<file path="src/rtl/uart_transmitter.sv">
// uart_transmitter: 8N1 serial transmitter fed by a ready/valid byte handshake.
module uart_transmitter #(
  parameter int CLOCK_FREQ = 50_000_000,
  parameter int BAUD_RATE  = 115_200
) (
  input  logic       clk,
  input  logic       rst,
  input  logic [7:0] data_in,
  input  logic       data_in_valid,
  output logic       data_in_ready,
  output logic       serial_out
);
  localparam int SYMBOL_EDGE_TIME = CLOCK_FREQ / BAUD_RATE;
  localparam int CW = $clog2(SYMBOL_EDGE_TIME);
  typedef enum logic [1:0] {IDLE, START, DATA, STOP} state_t;
  state_t state, state_n;
  logic [CW-1:0] cnt, cnt_n;
  logic [2:0] idx, idx_n;
  logic [7:0] shreg, shreg_n;
  logic tx_n, wrap;
  assign wrap = cnt == CW'(SYMBOL_EDGE_TIME - 1);
  assign data_in_ready = (state == IDLE) && rst;
  always_comb begin
    state_n = state;
    cnt_n = wrap ? '0 : cnt + 1'b1;
    idx_n = idx;
    shreg_n = shreg;
    tx_n = serial_out;
    case (state)
      IDLE: begin
        cnt_n = '0;
        if (data_in_valid) begin
          state_n = START;
          shreg_n = data_in;
          tx_n = 1'b0;
        end
      end
      START: if (wrap) begin
        state_n = DATA;
        idx_n = 3'd0;
        tx_n = shreg[0];
      end
      DATA: if (wrap) begin
        idx_n = idx + 3'd1;
        state_n = (idx == 3'd7) ? STOP : DATA;
        tx_n = (idx == 3'd7) ? 1'b1 : shreg[idx + 3'd1];
      end
      STOP: if (wrap) state_n = IDLE;
    endcase
  end
  // serial_out is registered so the line never glitches
  always_ff @(posedge clk) begin
    if (!rst) begin
      state <= IDLE;
      cnt <= '0;
      idx <= 3'd0;
      shreg <= 8'd0;
      serial_out <= 1'b1;
    end else begin
      state <= state_n;
      cnt <= cnt_n;
      idx <= idx_n;
      shreg <= shreg_n;
      serial_out <= tx_n;
    end
  end
endmodule

</file>
<file path="config.mk">
export PLATFORM = ihp-sg13g2
export DESIGN_NAME = uart_transmitter
export DESIGN_NICKNAME = d
export VERILOG_FILES = /design/src/rtl/uart_transmitter.sv
export SDC_FILE = /design/constraint.sdc
export NUM_CORES = 1
export LEC_CHECK = 0
export BUFFER_PORTS_ARGS = -buffer_cell sg13g2_buf_1
export CORE_MARGIN = 20
export CORE_UTILIZATION = 47
export CTS_BUF_LIST = sg13g2_buf_8
export DETAILED_ROUTE_END_ITERATION = 7
export PLACE_DENSITY = 0.76
export RECOVER_POWER = 100
export SYNTH_ARGS = -nofsm -noshare
export SYNTH_HDL_FRONTEND = slang
export SYNTH_SLANG_ARGS = --single-unit
</file>
<file path="constraint.sdc">
create_clock -name clk -period 2.95 [get_ports clk]
set_input_delay 0.59 -clock clk [delete_from_list [all_inputs] [get_ports clk]]
set_output_delay 0.59 -clock clk [all_outputs]
set_load 0.1 [all_outputs]
</file>
# Word level (Yosys, flattened, before mapping)
# Index checks and enable logic that the tools add are counted.
classes:
  muxes: 16
  div_mod_pow: 0
  n_eq_ne: 9
  reduce_logical: 9
  n_addsub: 2
  n_shift: 0
  bitwise_logic: 1
  n_mul: 0
  n_lt_le_gt_ge: 1
op_table:
  columns: ["op", "n"]
  rows:
  - ["adder 9 x 1 -> 9 bit (second input constant)", 1]
  - ["equality test 9 bit (second input constant)", 1]
  - ["two-way mux 2 bit", 4]
  - ["inequality test 2 bit (second input constant)", 4]
  - ["case mux 2 bit (4 select lines)", 1]
  - ["AND reduction 4 bit", 2]
  - ["two-way mux 1 bit", 6]
  - ["two-way mux 3 bit", 2]
  - ["case mux 3 bit (2 select lines)", 1]
  - ["equality test 2 bit (second input constant)", 2]
  - ["< comparator 3 x 4 -> 1 bit (second input constant)", 1]
  - ["adder 3 x 1 -> 3 bit (second input constant)", 1]
  - ["binary-select mux 1 bit (select 3 bit)", 1]
  - ["equality test 3 bit (second input constant)", 1]
  - ["case mux 1 bit (3 select lines)", 1]
  - ["AND reduction 3 bit", 1]
  - ["nonzero test 3 bit", 1]
  - ["OR reduction 3 bit", 1]
  - ["equality test 2 x 1 -> 1 bit (second input constant)", 1]
  - ["zero test 2 bit", 1]
  - ["AND reduction 2 bit", 1]
  - ["nonzero test 2 bit", 1]
  - ["logical AND 1 bit", 1]
  - ["inverter 1 bit", 1]
word_totals:
  latch_bits: 0
  mem_bits_rw: 0
  register_bits: 23
  memories: 0
  wordCells: 43
  out_inout_bits: 2
  rom_bits: 0

# Logic depth before layout (Yosys ltp)
# Gate-level depths: netlist (run 1).
depth:
  word_depth: 6
  ltp_mapped: 6
  ltp_nobuf: 5

# Worst setup path before layout (run 1)
# No wires, ideal clock.
synth_path:
  path_kind: "in2out"
  start: "input port rst"
  end: "output port data_in_ready"
  arrival_time_ps: 930
  path_buffers: 0
  cell_stages: 1
  slack_ps: 1430
  cell_sequence: "and2_1"
synth_between:
  elab_chain_len: 1
synth_rtl:
  columns: ["item", "line_no", "rtl"]
  rows:
  - ["start: declaration", "7", "input logic rst,"]
  - ["logical AND 1 bit", "22", "assign data_in_ready = (state == IDLE) && rst;"]
  - ["end: declaration", "10", "output logic data_in_ready,"]
# No other way between the ends.

# Final worst setup path (run 1)
# Ends and elaborated chain as after synthesis.

==> flow_summary_export.csv, run 1 <==
group,metric,value,unit
status,status,"complete, no violations",
timing,post-route-period-util,58.0,%
route,firstDrtPassIters,4,
worst_setup_path,worstPathMaxFanout,5,
route,vias_per_cell,5.47,
cts,cts_setup_buffers,0,
min_path,worstHoldPathCells,2,
worst_setup_path,cp-start-kind,"input pin",
cts,cts_buffer_depth,2,
logic_synthesis,ys_top_cells_by_area,"dfrbpq_1 51%, nor2_1 6.3%, nand2_1 5.3%",
finish,layout-drive-gt1-share,3.98,%
finish,fillCellCount,233,
worst_setup_path,slowest_delay,340,ps
worst_setup_path,cp_common_cell,"buf_1",
cts,cts-htree-levels,2,
finish,area_growth,15.8,%
timing,rsz0062_at_grt,"no",
timing,worst_pin_slew,424,ps
route,wl,3300,um
power,p_sw_share,15.6,%
power,clkPwrFrac,29.4,%
placement,numPortBuffers,12,
route,avgRoutedWirePerCell,18.8,um
cts,cts_buffers,5,
finish,multiInputGateArea,973,sq um
global_route,track_usage,4.12,%
min_path,hold_class,"flip-flop to flip-flop",
worst_setup_path,arrival,1120,ps
logic_synthesis,ys_seq_area_share,51.2,%
finish,final_core_util,58.2,%
worst_setup_path,reg2reg_slack,1630,ps
placement,gp_congestion,0.505,
route,wl_metal3,1420,um
die,taps,0,
timing,setup_violations,0,
logic_synthesis,yosys.area.top_type,"dfrbpq_1",
global_route,antenna_found_initial,0,
timing,slew_viol_final,0,
die,die_h,108,um
power,power_frac_seq,64.6,%
finish,regArea,0.00113,sq mm
route,drc,0,
placement,place.detailed.hpwl,2580,um
logic_synthesis,postSynthCellCount,137,
timing,fin_skew,1.45,ps
logic_synthesis,ys.flop_type,"dfrbpq_1",
power,power_switching,106,uW
flow_run,drv_cap,0,
cts,clock_sinks,23,
logic_synthesis,synth_top_area_share,51.2,%
worst_setup_path,path_buf_inv,2,
timing,hold_viol,0,
cts,clock-root-buffer,"buf_8",
min_path,hp-start,"shreg[6]",
timing,whs,296,ps
route,ant_nets,0,
cts,cts_resized,0,
global_route,overflow,0,
finish,n_antenna_cell,0,
power,p_per_area,266,mW/mm^2
power,power_leakage,0.124,uW
min_path,hold_end,"shreg[6]",
route,num_vias,963,
worst_setup_path,worstSetupEndpointType,"primary output",
die,io_pins,13,
timing,min_period,1710,ps
logic_synthesis,yosys_warnings,1,
route,initialDrtViolationCount,21,
route,metal2_length,1810,um
die,coreArea,0.00438,sq mm
timing,drv_fanout,0,
timing,maxSlewHeadroom,83.1,%
power,combinationalPowerShare,6.0,%
power,internal_power,572,uW
worst_setup_path,crit_chain,"buf_1 -> and2_1 -> buf_1",
route,wl_metal4,76,um
global_route,grt_max_degree,9,
timing,max_freq,0.585,GHz
worst_setup_path,reg2reg_to,"cnt[8]",
die,start_util,50.3,%
logic_synthesis,ys_seq_elements,23,
timing,fin_setup_tns,0,ps
worst_setup_path,reg2regPathDepth,5,
logic_synthesis,synth_cell_type_count,25,
power,vdd_ir_drop_max,2.05,mV
worst_setup_path,required,2360,ps
worst_setup_path,path_delay_family,"buffers and inverters",
logic_synthesis,syn_area,0.00220,sq mm
die,dieArea,0.0118,sq mm
global_route,grt_pass1_vias,983,
cts,path_clk_slew,30,ps
cts,cts_tree,"built",
worst_setup_path,crit_type,"input pin to primary output",
worst_setup_path,reg2reg_from,"cnt[1]",
worst_setup_path,crit_path_top_delay_cell,"buf_1",
cts,cts.hold.buffers_added,0,
die,die_w,108,um
finish,layout.nets,188,
cts,clk_latency,140,ps
die,rows,17,
logic_synthesis,yosysMostFrequentCell,"dfrbpq_1",
logic_synthesis,synth_common_cells,"23 x dfrbpq_1, 19 x nor2_1, 16 x nand2_1, 12 x a21oi_1, 12 x nand3_1",
global_route,grt_first_pass_wirelength,5460,um
logic_synthesis,syn_avg_cell_area,16.1,sq um
[how the worst max path moves through the flow]
stage | endpoint | startpoint | depth (start not counted)
global placement | data_in_ready | rst | 3
finish | data_in_ready | rst | 3
detailed placement | data_in_ready | rst | 3
CTS | data_in_ready | rst | 3
global route | data_in_ready | rst | 3
floorplan | data_in_ready | rst | 1
[power groups by stage]
stage	Clock (uW)	Sequential (uW)	Combinational [uW]
2_1_floorplan	0	445	25.9
3_3_place_gp	0	441	39.3
3_5_place_dp	0	441	40.0
4_1_cts	207	438	40.1
5_1_grt	219	438	44.7
6_report	199	438	40.5
[tightest hold or removal path: stages (launching register included)]
cell and delay, ps:
dfrbpq_1 170, nand2_1 30, a21oi_1 50
[final cells by class]
cell class,instances,share of cell area (%)
sequential,23,44.2
clock buffer,5,4.62
multi-input combinational,100,38.1
clock inverter,1,0.213
timing repair buffer,17,4.84
inverter,7,1.49
tie,23,6.54
[layer usage]
metal | GRT usage, % | vias up | share of wire (%)
Metal2 | 10.6 | 408 | 55
Metal5 | 0 | - | 0
Metal1 | - | 537 | -
Metal4 | 0 | 0 | 2.3
Metal3 | 6.42 | 18 | 43
[flip-flops by register name (all words and copies together), names as in the netlist]
| name | count |
|---|---|
| shreg | 8 |
| serial_out | 1 |
| state | 2 |
| cnt | 9 |
| idx | 3 |
[through the flow]
stage / power (uW) / area (sq um) / setup WS, ps / instances
after floorplan: 471 / 2360 / 1430 / 159
after global placement: 480 / 2430 / 1240 / 170
after detailed placement: 481 / 2430 / 1230 / 170
after CTS: 685 / 2550 / 1230 / 176
after global routing: 702 / 2550 / 1210 / 176
final: 678 / 2550 / 1240 / 176
[layout by cell type (no fill, tap or decap), drive strengths merged]
| master | netlist | final |
|---|---|---|
| mux2 | 1 | 1 |
| nor3 | 3 | 3 |
| xnor2 | 5 | 5 |
| xor2 | 4 | 4 |
| nand2b | 3 | 3 |
| buf | 6 | 22 |
| nand3 | 12 | 12 |
| a22oi | 2 | 2 |
| dfrbpq | 23 | 23 |
| mux4 | 1 | 1 |
| inv | 7 | 8 |
| nor2b | 1 | 1 |
| nand4 | 4 | 4 |
| and2 | 4 | 4 |
| tiehi | 1 | 23 |
| nor2 | 20 | 20 |
| a21oi | 12 | 12 |
| o21ai | 8 | 8 |
| nand2 | 16 | 16 |
| nand3b | 2 | 2 |
| and4 | 2 | 2 |
[cells by family after synthesis]
| group | Yosys count | synth area share, % |
|---|---|---|
| flip-flops | 23 | 51.2 |
| multiplexers | 2 | 2.55 |
| buffers and inverters | 13 | 4.20 |
| other | 1 | 0.330 |
| AO/OA/AOI/OAI | 22 | 9.22 |
| AND/OR/NAND/NOR | 67 | 26.6 |
| XOR/XNOR | 9 | 5.93 |
(Power assumes the default switching activity.)
==> run 2, diff against run 1 <==
- PLACE_DENSITY: 0.76 -> 0.79
- clock period: 2.95 -> 1.5 ns (I/O delays scaled with it)
==> flow_summary_export.csv, run 2 (synthesis results as in run 1) <==
group,metric,value,unit
finish,reg_top3,"cnt (9), shreg (8), idx (3)",
route,avgRoutedWirePerCell,19.3,um
status,status,"complete, no violations",
die,die_h,108,um
finish,multiInputGateArea,965,sq um
power,vdd_ir_drop_max,3.89,mV
finish,finalInstanceArea,0.00255,sq mm
global_route,track_usage,4.43,%
placement,place_area,0.00244,sq mm
worst_setup_path,worstSetupEndpointType,"primary output",
worst_setup_path,cp-start-kind,"flip-flop",
cts,clk_latency,140,ps
worst_setup_path,crit_chain,"nor2_1 -> and2_1 -> buf_2",
route,drc,0,
min_path,hp-start,"shreg[2]",
worst_setup_path,path_delay_family,"simple AND/OR/NAND/NOR gates",
worst_setup_path,crit_type,"flip-flop to primary output",
cts,cts_tree,"built",
die,die_w,108,um
worst_setup_path,reg2reg_from,"cnt[1]",
worst_setup_path,slowest_delay,240,ps
die,rows,17,
worst_setup_path,worstPathMaxFanout,8,
min_path,hold_class,"flip-flop to flip-flop",
timing,fin_skew,1.90,ps
die,dieArea,0.0118,sq mm
placement,place.detailed.hpwl,2650,um
route,vias_per_cell,5.69,
placement,gp_congestion,0.494,
route,wl,3410,um
route,firstDrtPassIters,4,
timing,whs,299,ps
timing,setup_violations,0,
global_route,grt_pass1_vias,1017,
global_route,antenna_found_initial,0,
cts,cts_buffer_depth,2,
global_route,grt_first_pass_wirelength,5800,um
worst_setup_path,required,1200,ps
finish,area_growth,15.9,%
timing,min_period,1230,ps
timing,fin_setup_tns,0,ps
worst_setup_path,crit_path_top_delay_cell,"dfrbpq_1",
timing,drv_fanout,0,
cts,cts.hold.buffers_added,0,
finish,n_antenna_cell,0,
cts,cts_buffers,5,
timing,slew_viol_final,0,
finish,fillCellCount,248,
cts,clock-root-buffer,"buf_8",
finish,layout.nets,189,
cts,cts_setup_buffers,0,
power,power_leakage,0.122,uW
timing,max_freq,0.811,GHz
power,p_per_area,524,mW/mm^2
die,taps,0,
flow_run,drv_cap,0,
placement,numPortBuffers,12,
die,start_util,50.3,%
die,io_pins,13,
timing,hold_viol,0,
finish,layout-drive-gt1-share,3.95,%
route,initialDrtViolationCount,38,
finish,largest_register_ffs,9,
timing,post-route-period-util,82.2,%
global_route,grt_max_degree,9,
finish,top_register,"cnt",
cts,cts-htree-levels,2,
route,ant_nets,0,
cts,cts_resized,0,
timing,worst_pin_slew,417,ps
finish,regArea,0.00113,sq mm
timing,rsz0062_at_grt,"no",
finish,final_cell_mix,"23 x dfrbpq_1, 23 x tiehi, 20 x nor2_1",
cts,path_clk_slew,30,ps
timing,maxSlewHeadroom,83.4,%
global_route,overflow,0,
worst_setup_path,startpoint,"state[1]",
die,coreArea,0.00438,sq mm
worst_setup_path,path_buf_inv,1,
worst_setup_path,arrival,930,ps
cts,clock_sinks,23,
route,num_vias,1008,
## run 2: changes by cell type in the layout (fill, tap and decap cells not counted), sizes merged
cell  change
buf       +1
## run 2: per-stage QoR
step	total power (uW)	setup slack [ps]	util, %	instances
2_1_floorplan	926	336	-	159
3_3_place_gp	945	399	55.7	171
3_5_place_dp	948	327	55.7	171
4_1_cts	1340	264	58.5	177
5_1_grt	1380	173	58.3	177
6_report	1340	267	58.3	177
## run 2: power breakdown
part	switching [uW]	internal, uW	total (uW)
registers	8.63	853	861
logic	56.1	24.6	80.8
clock network	148	248	395
total	212	1120	1340
## run 2: worst paths after layout
check	cells past startpoint	slack [ps]	end
worst max register to register	6	280	idx[2]
worst min register to register	2	300	shreg[2]
worst max-delay path	3	270	data_in_ready
worst min-delay path	2	300	shreg[2]
## run 2: layout make-up
class / instances / share of cell area [%]
inverter: 7 / 1.49
timing repair buffer: 18 / 5.19
multi-input combinational: 100 / 37.8
clock inverter: 1 / 0.213
clock buffer: 5 / 4.62
sequential: 23 / 44.1
tie: 23 / 6.54
## run 2: metal layers
layer   vias to the layer above  wire, um  global-route usage, %
Metal1                      536         -                      -
Metal3                       38      1400                   6.36
Metal2                      434      1870                   12.0
Metal5                        -         0                      0
Metal4                        0       136                  0.162
## run 2: tightest hold or removal path: stages, from the launching register on
cell and delay (ps):
dfrbpq_1 170, nand2_1 40, a21oi_1 50
==> run 3, diff against run 2 <==
- ABC_AREA: unset -> 1
- PLACE_DENSITY: 0.79 -> 0.76
- clock period: 1.5 -> 1.2 ns (I/O delays scaled with it)
==> flow_summary_export.csv, run 3 <==
group,metric,value,unit
power,p_per_area,658,mW/mm^2
die,taps,0,
finish,fillCellCount,260,
logic_synthesis,syn_area,0.00222,sq mm
die,dieArea,0.0118,sq mm
placement,place.detailed.hpwl,2750,um
finish,n_antenna_cell,0,
cts,cts_resized,0,
cts,clk_latency,140,ps
finish,final_cells,189,
placement,dp.cells,183,
route,firstDrtPassIters,4,
finish,final_core_util,58.3,%
logic_synthesis,synth_cell_type_count,23,
status,status,"complete, no violations",
cts,cts-htree-levels,2,
worst_setup_path,worstPathMaxFanout,5,
route,wl,3350,um
logic_synthesis,syn_avg_cell_area,15.0,sq um
logic_synthesis,yosys_warnings,1,
timing,drv_fanout,0,
timing,maxSlewHeadroom,83.3,%
die,die_h,109,um
logic_synthesis,yosysMostFrequentCell,"dfrbpq_1",
logic_synthesis,synth_top_area_share,50.9,%
global_route,grt_pass1_vias,1040,
route,drc,0,
cts,path_clk_slew,30,ps
logic_synthesis,ys_seq_area_share,50.9,%
finish,top_register,"cnt",
cts,clock-root-buffer,"buf_8",
finish,area_growth,15.3,%
placement,gp_congestion,0.497,
timing,min_period,1070,ps
route,avgRoutedWirePerCell,17.7,um
worst_setup_path,required,960,ps
worst_setup_path,cp-start-kind,"flip-flop",
finish,reg_top3,"cnt (9), shreg (8), idx (3)",
worst_setup_path,arrival,830,ps
timing,fin_skew,1.25,ps
route,num_vias,1010,
timing,post-route-period-util,89.1,%
logic_synthesis,ys_top_cells_by_area,"dfrbpq_1 51%, nor2_1 5.6%, a21oi_1 5.3%",
logic_synthesis,synth_common_cells,"23 x dfrbpq_1, 19 x inv_1, 17 x nor2_1, 16 x nand2_1, 13 x a21oi_1",
global_route,antenna_found_initial,0,
cts,cts_buffer_depth,2,
timing,setup_slack,130,ps
finish,final_cell_mix,"23 x dfrbpq_1, 23 x tiehi, 20 x inv_1",
worst_setup_path,worstSetupEndpointType,"primary output",
finish,regArea,0.00113,sq mm
logic_synthesis,yosys.area.top_type,"dfrbpq_1",
power,finalPower,1680,uW
finish,multiInputGateArea,891,sq um
timing,hold_viol,0,
logic_synthesis,postSynthCellCount,148,
timing,max_freq,0.935,GHz
die,rows,17,
die,start_util,50.6,%
timing,worst_pin_slew,420,ps
logic_synthesis,ys.flop_type,"dfrbpq_1",
cts,cts_buffers,5,
placement,numPortBuffers,12,
min_path,hold_class,"flip-flop to flip-flop",
route,ant_nets,0,
route,vias_per_cell,5.34,
power,power_leakage,0.122,uW
cts,cts_tree,"built",
cts,cts_setup_buffers,0,
finish,largest_register_ffs,9,
finish,layout-drive-gt1-share,12.7,%
die,coreArea,0.00438,sq mm
logic_synthesis,ys_seq_elements,23,
global_route,grt_max_degree,9,
die,io_pins,13,
global_route,grt_first_pass_wirelength,5700,um
timing,slew_viol_final,0,
finish,layout.nets,201,
placement,pre_cts_ws,199,ps
timing,rsz0062_at_grt,"no",
global_route,track_usage,4.39,%
cts,cts.hold.buffers_added,0,
timing,setup_violations,0,
timing,fin_setup_tns,0,ps
power,vdd_ir_drop_max,4.30,mV
cts,clock_sinks,23,
route,initialDrtViolationCount,61,
worst_setup_path,crit_type,"flip-flop to primary output",
die,die_w,109,um
flow_run,drv_cap,0,
global_route,overflow,0,
==> run 3: logic make-up after synthesis <==
| logic type | count (synthesis) | share of synthesized area [%] |
|---|---|---|
| and+or+nand+nor | 75 | 30.4 |
| DFF | 23 | 50.9 |
| AOI/OAI and AO/OA | 23 | 9.50 |
| xor gates and xnor gates | 1 | 0.655 |
| other | 1 | 0.328 |
| buffers and inverters | 25 | 8.27 |
==> run 3: critical path: stages (launching register included) <==
cell and delay [ps]:
dfrbpq_1 210, nor2_1 120, inv_1 80, nor2_2 60, buf_2 220
==> run 3: final timing paths <==
| kind | startpoint | to | slack (ps) | cells after the start |
|---|---|---|---|---|
| worst min register to register | shreg[3] | shreg[3] | 290 | 2 |
| worst max-delay path | state[1] | data_in_ready | 130 | 4 |
| worst max register to register | cnt[0] | state[0] | 140 | 8 |
| worst min-delay path | shreg[3] | shreg[3] | 290 | 2 |
==> run 3: through the flow <==
stage	cell area, sq um	hold slack, ps
6_report	2550	290
5_1_grt	2550	303
4_1_cts	2580	290
3_3_place_gp	2460	277
3_5_place_dp	2460	281
2_1_floorplan	2380	265
==> run 3: layout make-up <==
cell class | count | share of cell area [%]
tie cells | 23 | 6.53
clock inverters | 1 | 0.213
repair buffers | 17 | 4.90
clock buffers | 5 | 4.62
inverters | 21 | 4.76
multi-input cells | 99 | 34.9
flip-flops and latches | 23 | 44.1
==> run 3: metal layers <==
metal	vias up	track usage [%]	routed length [um]
Metal1	551	-	-
Metal2	440	11.2	1820
Metal3	19	6.81	1420
Metal4	0	0.161	117
Metal5	-	0	0
==> run 3: report_power, final <==
part | internal (uW) | total [uW] | switching [uW]
Combinational | 30.5 | 101 | 70.1
Clock | 310 | 496 | 186
Sequential | 1070 | 1080 | 11.5
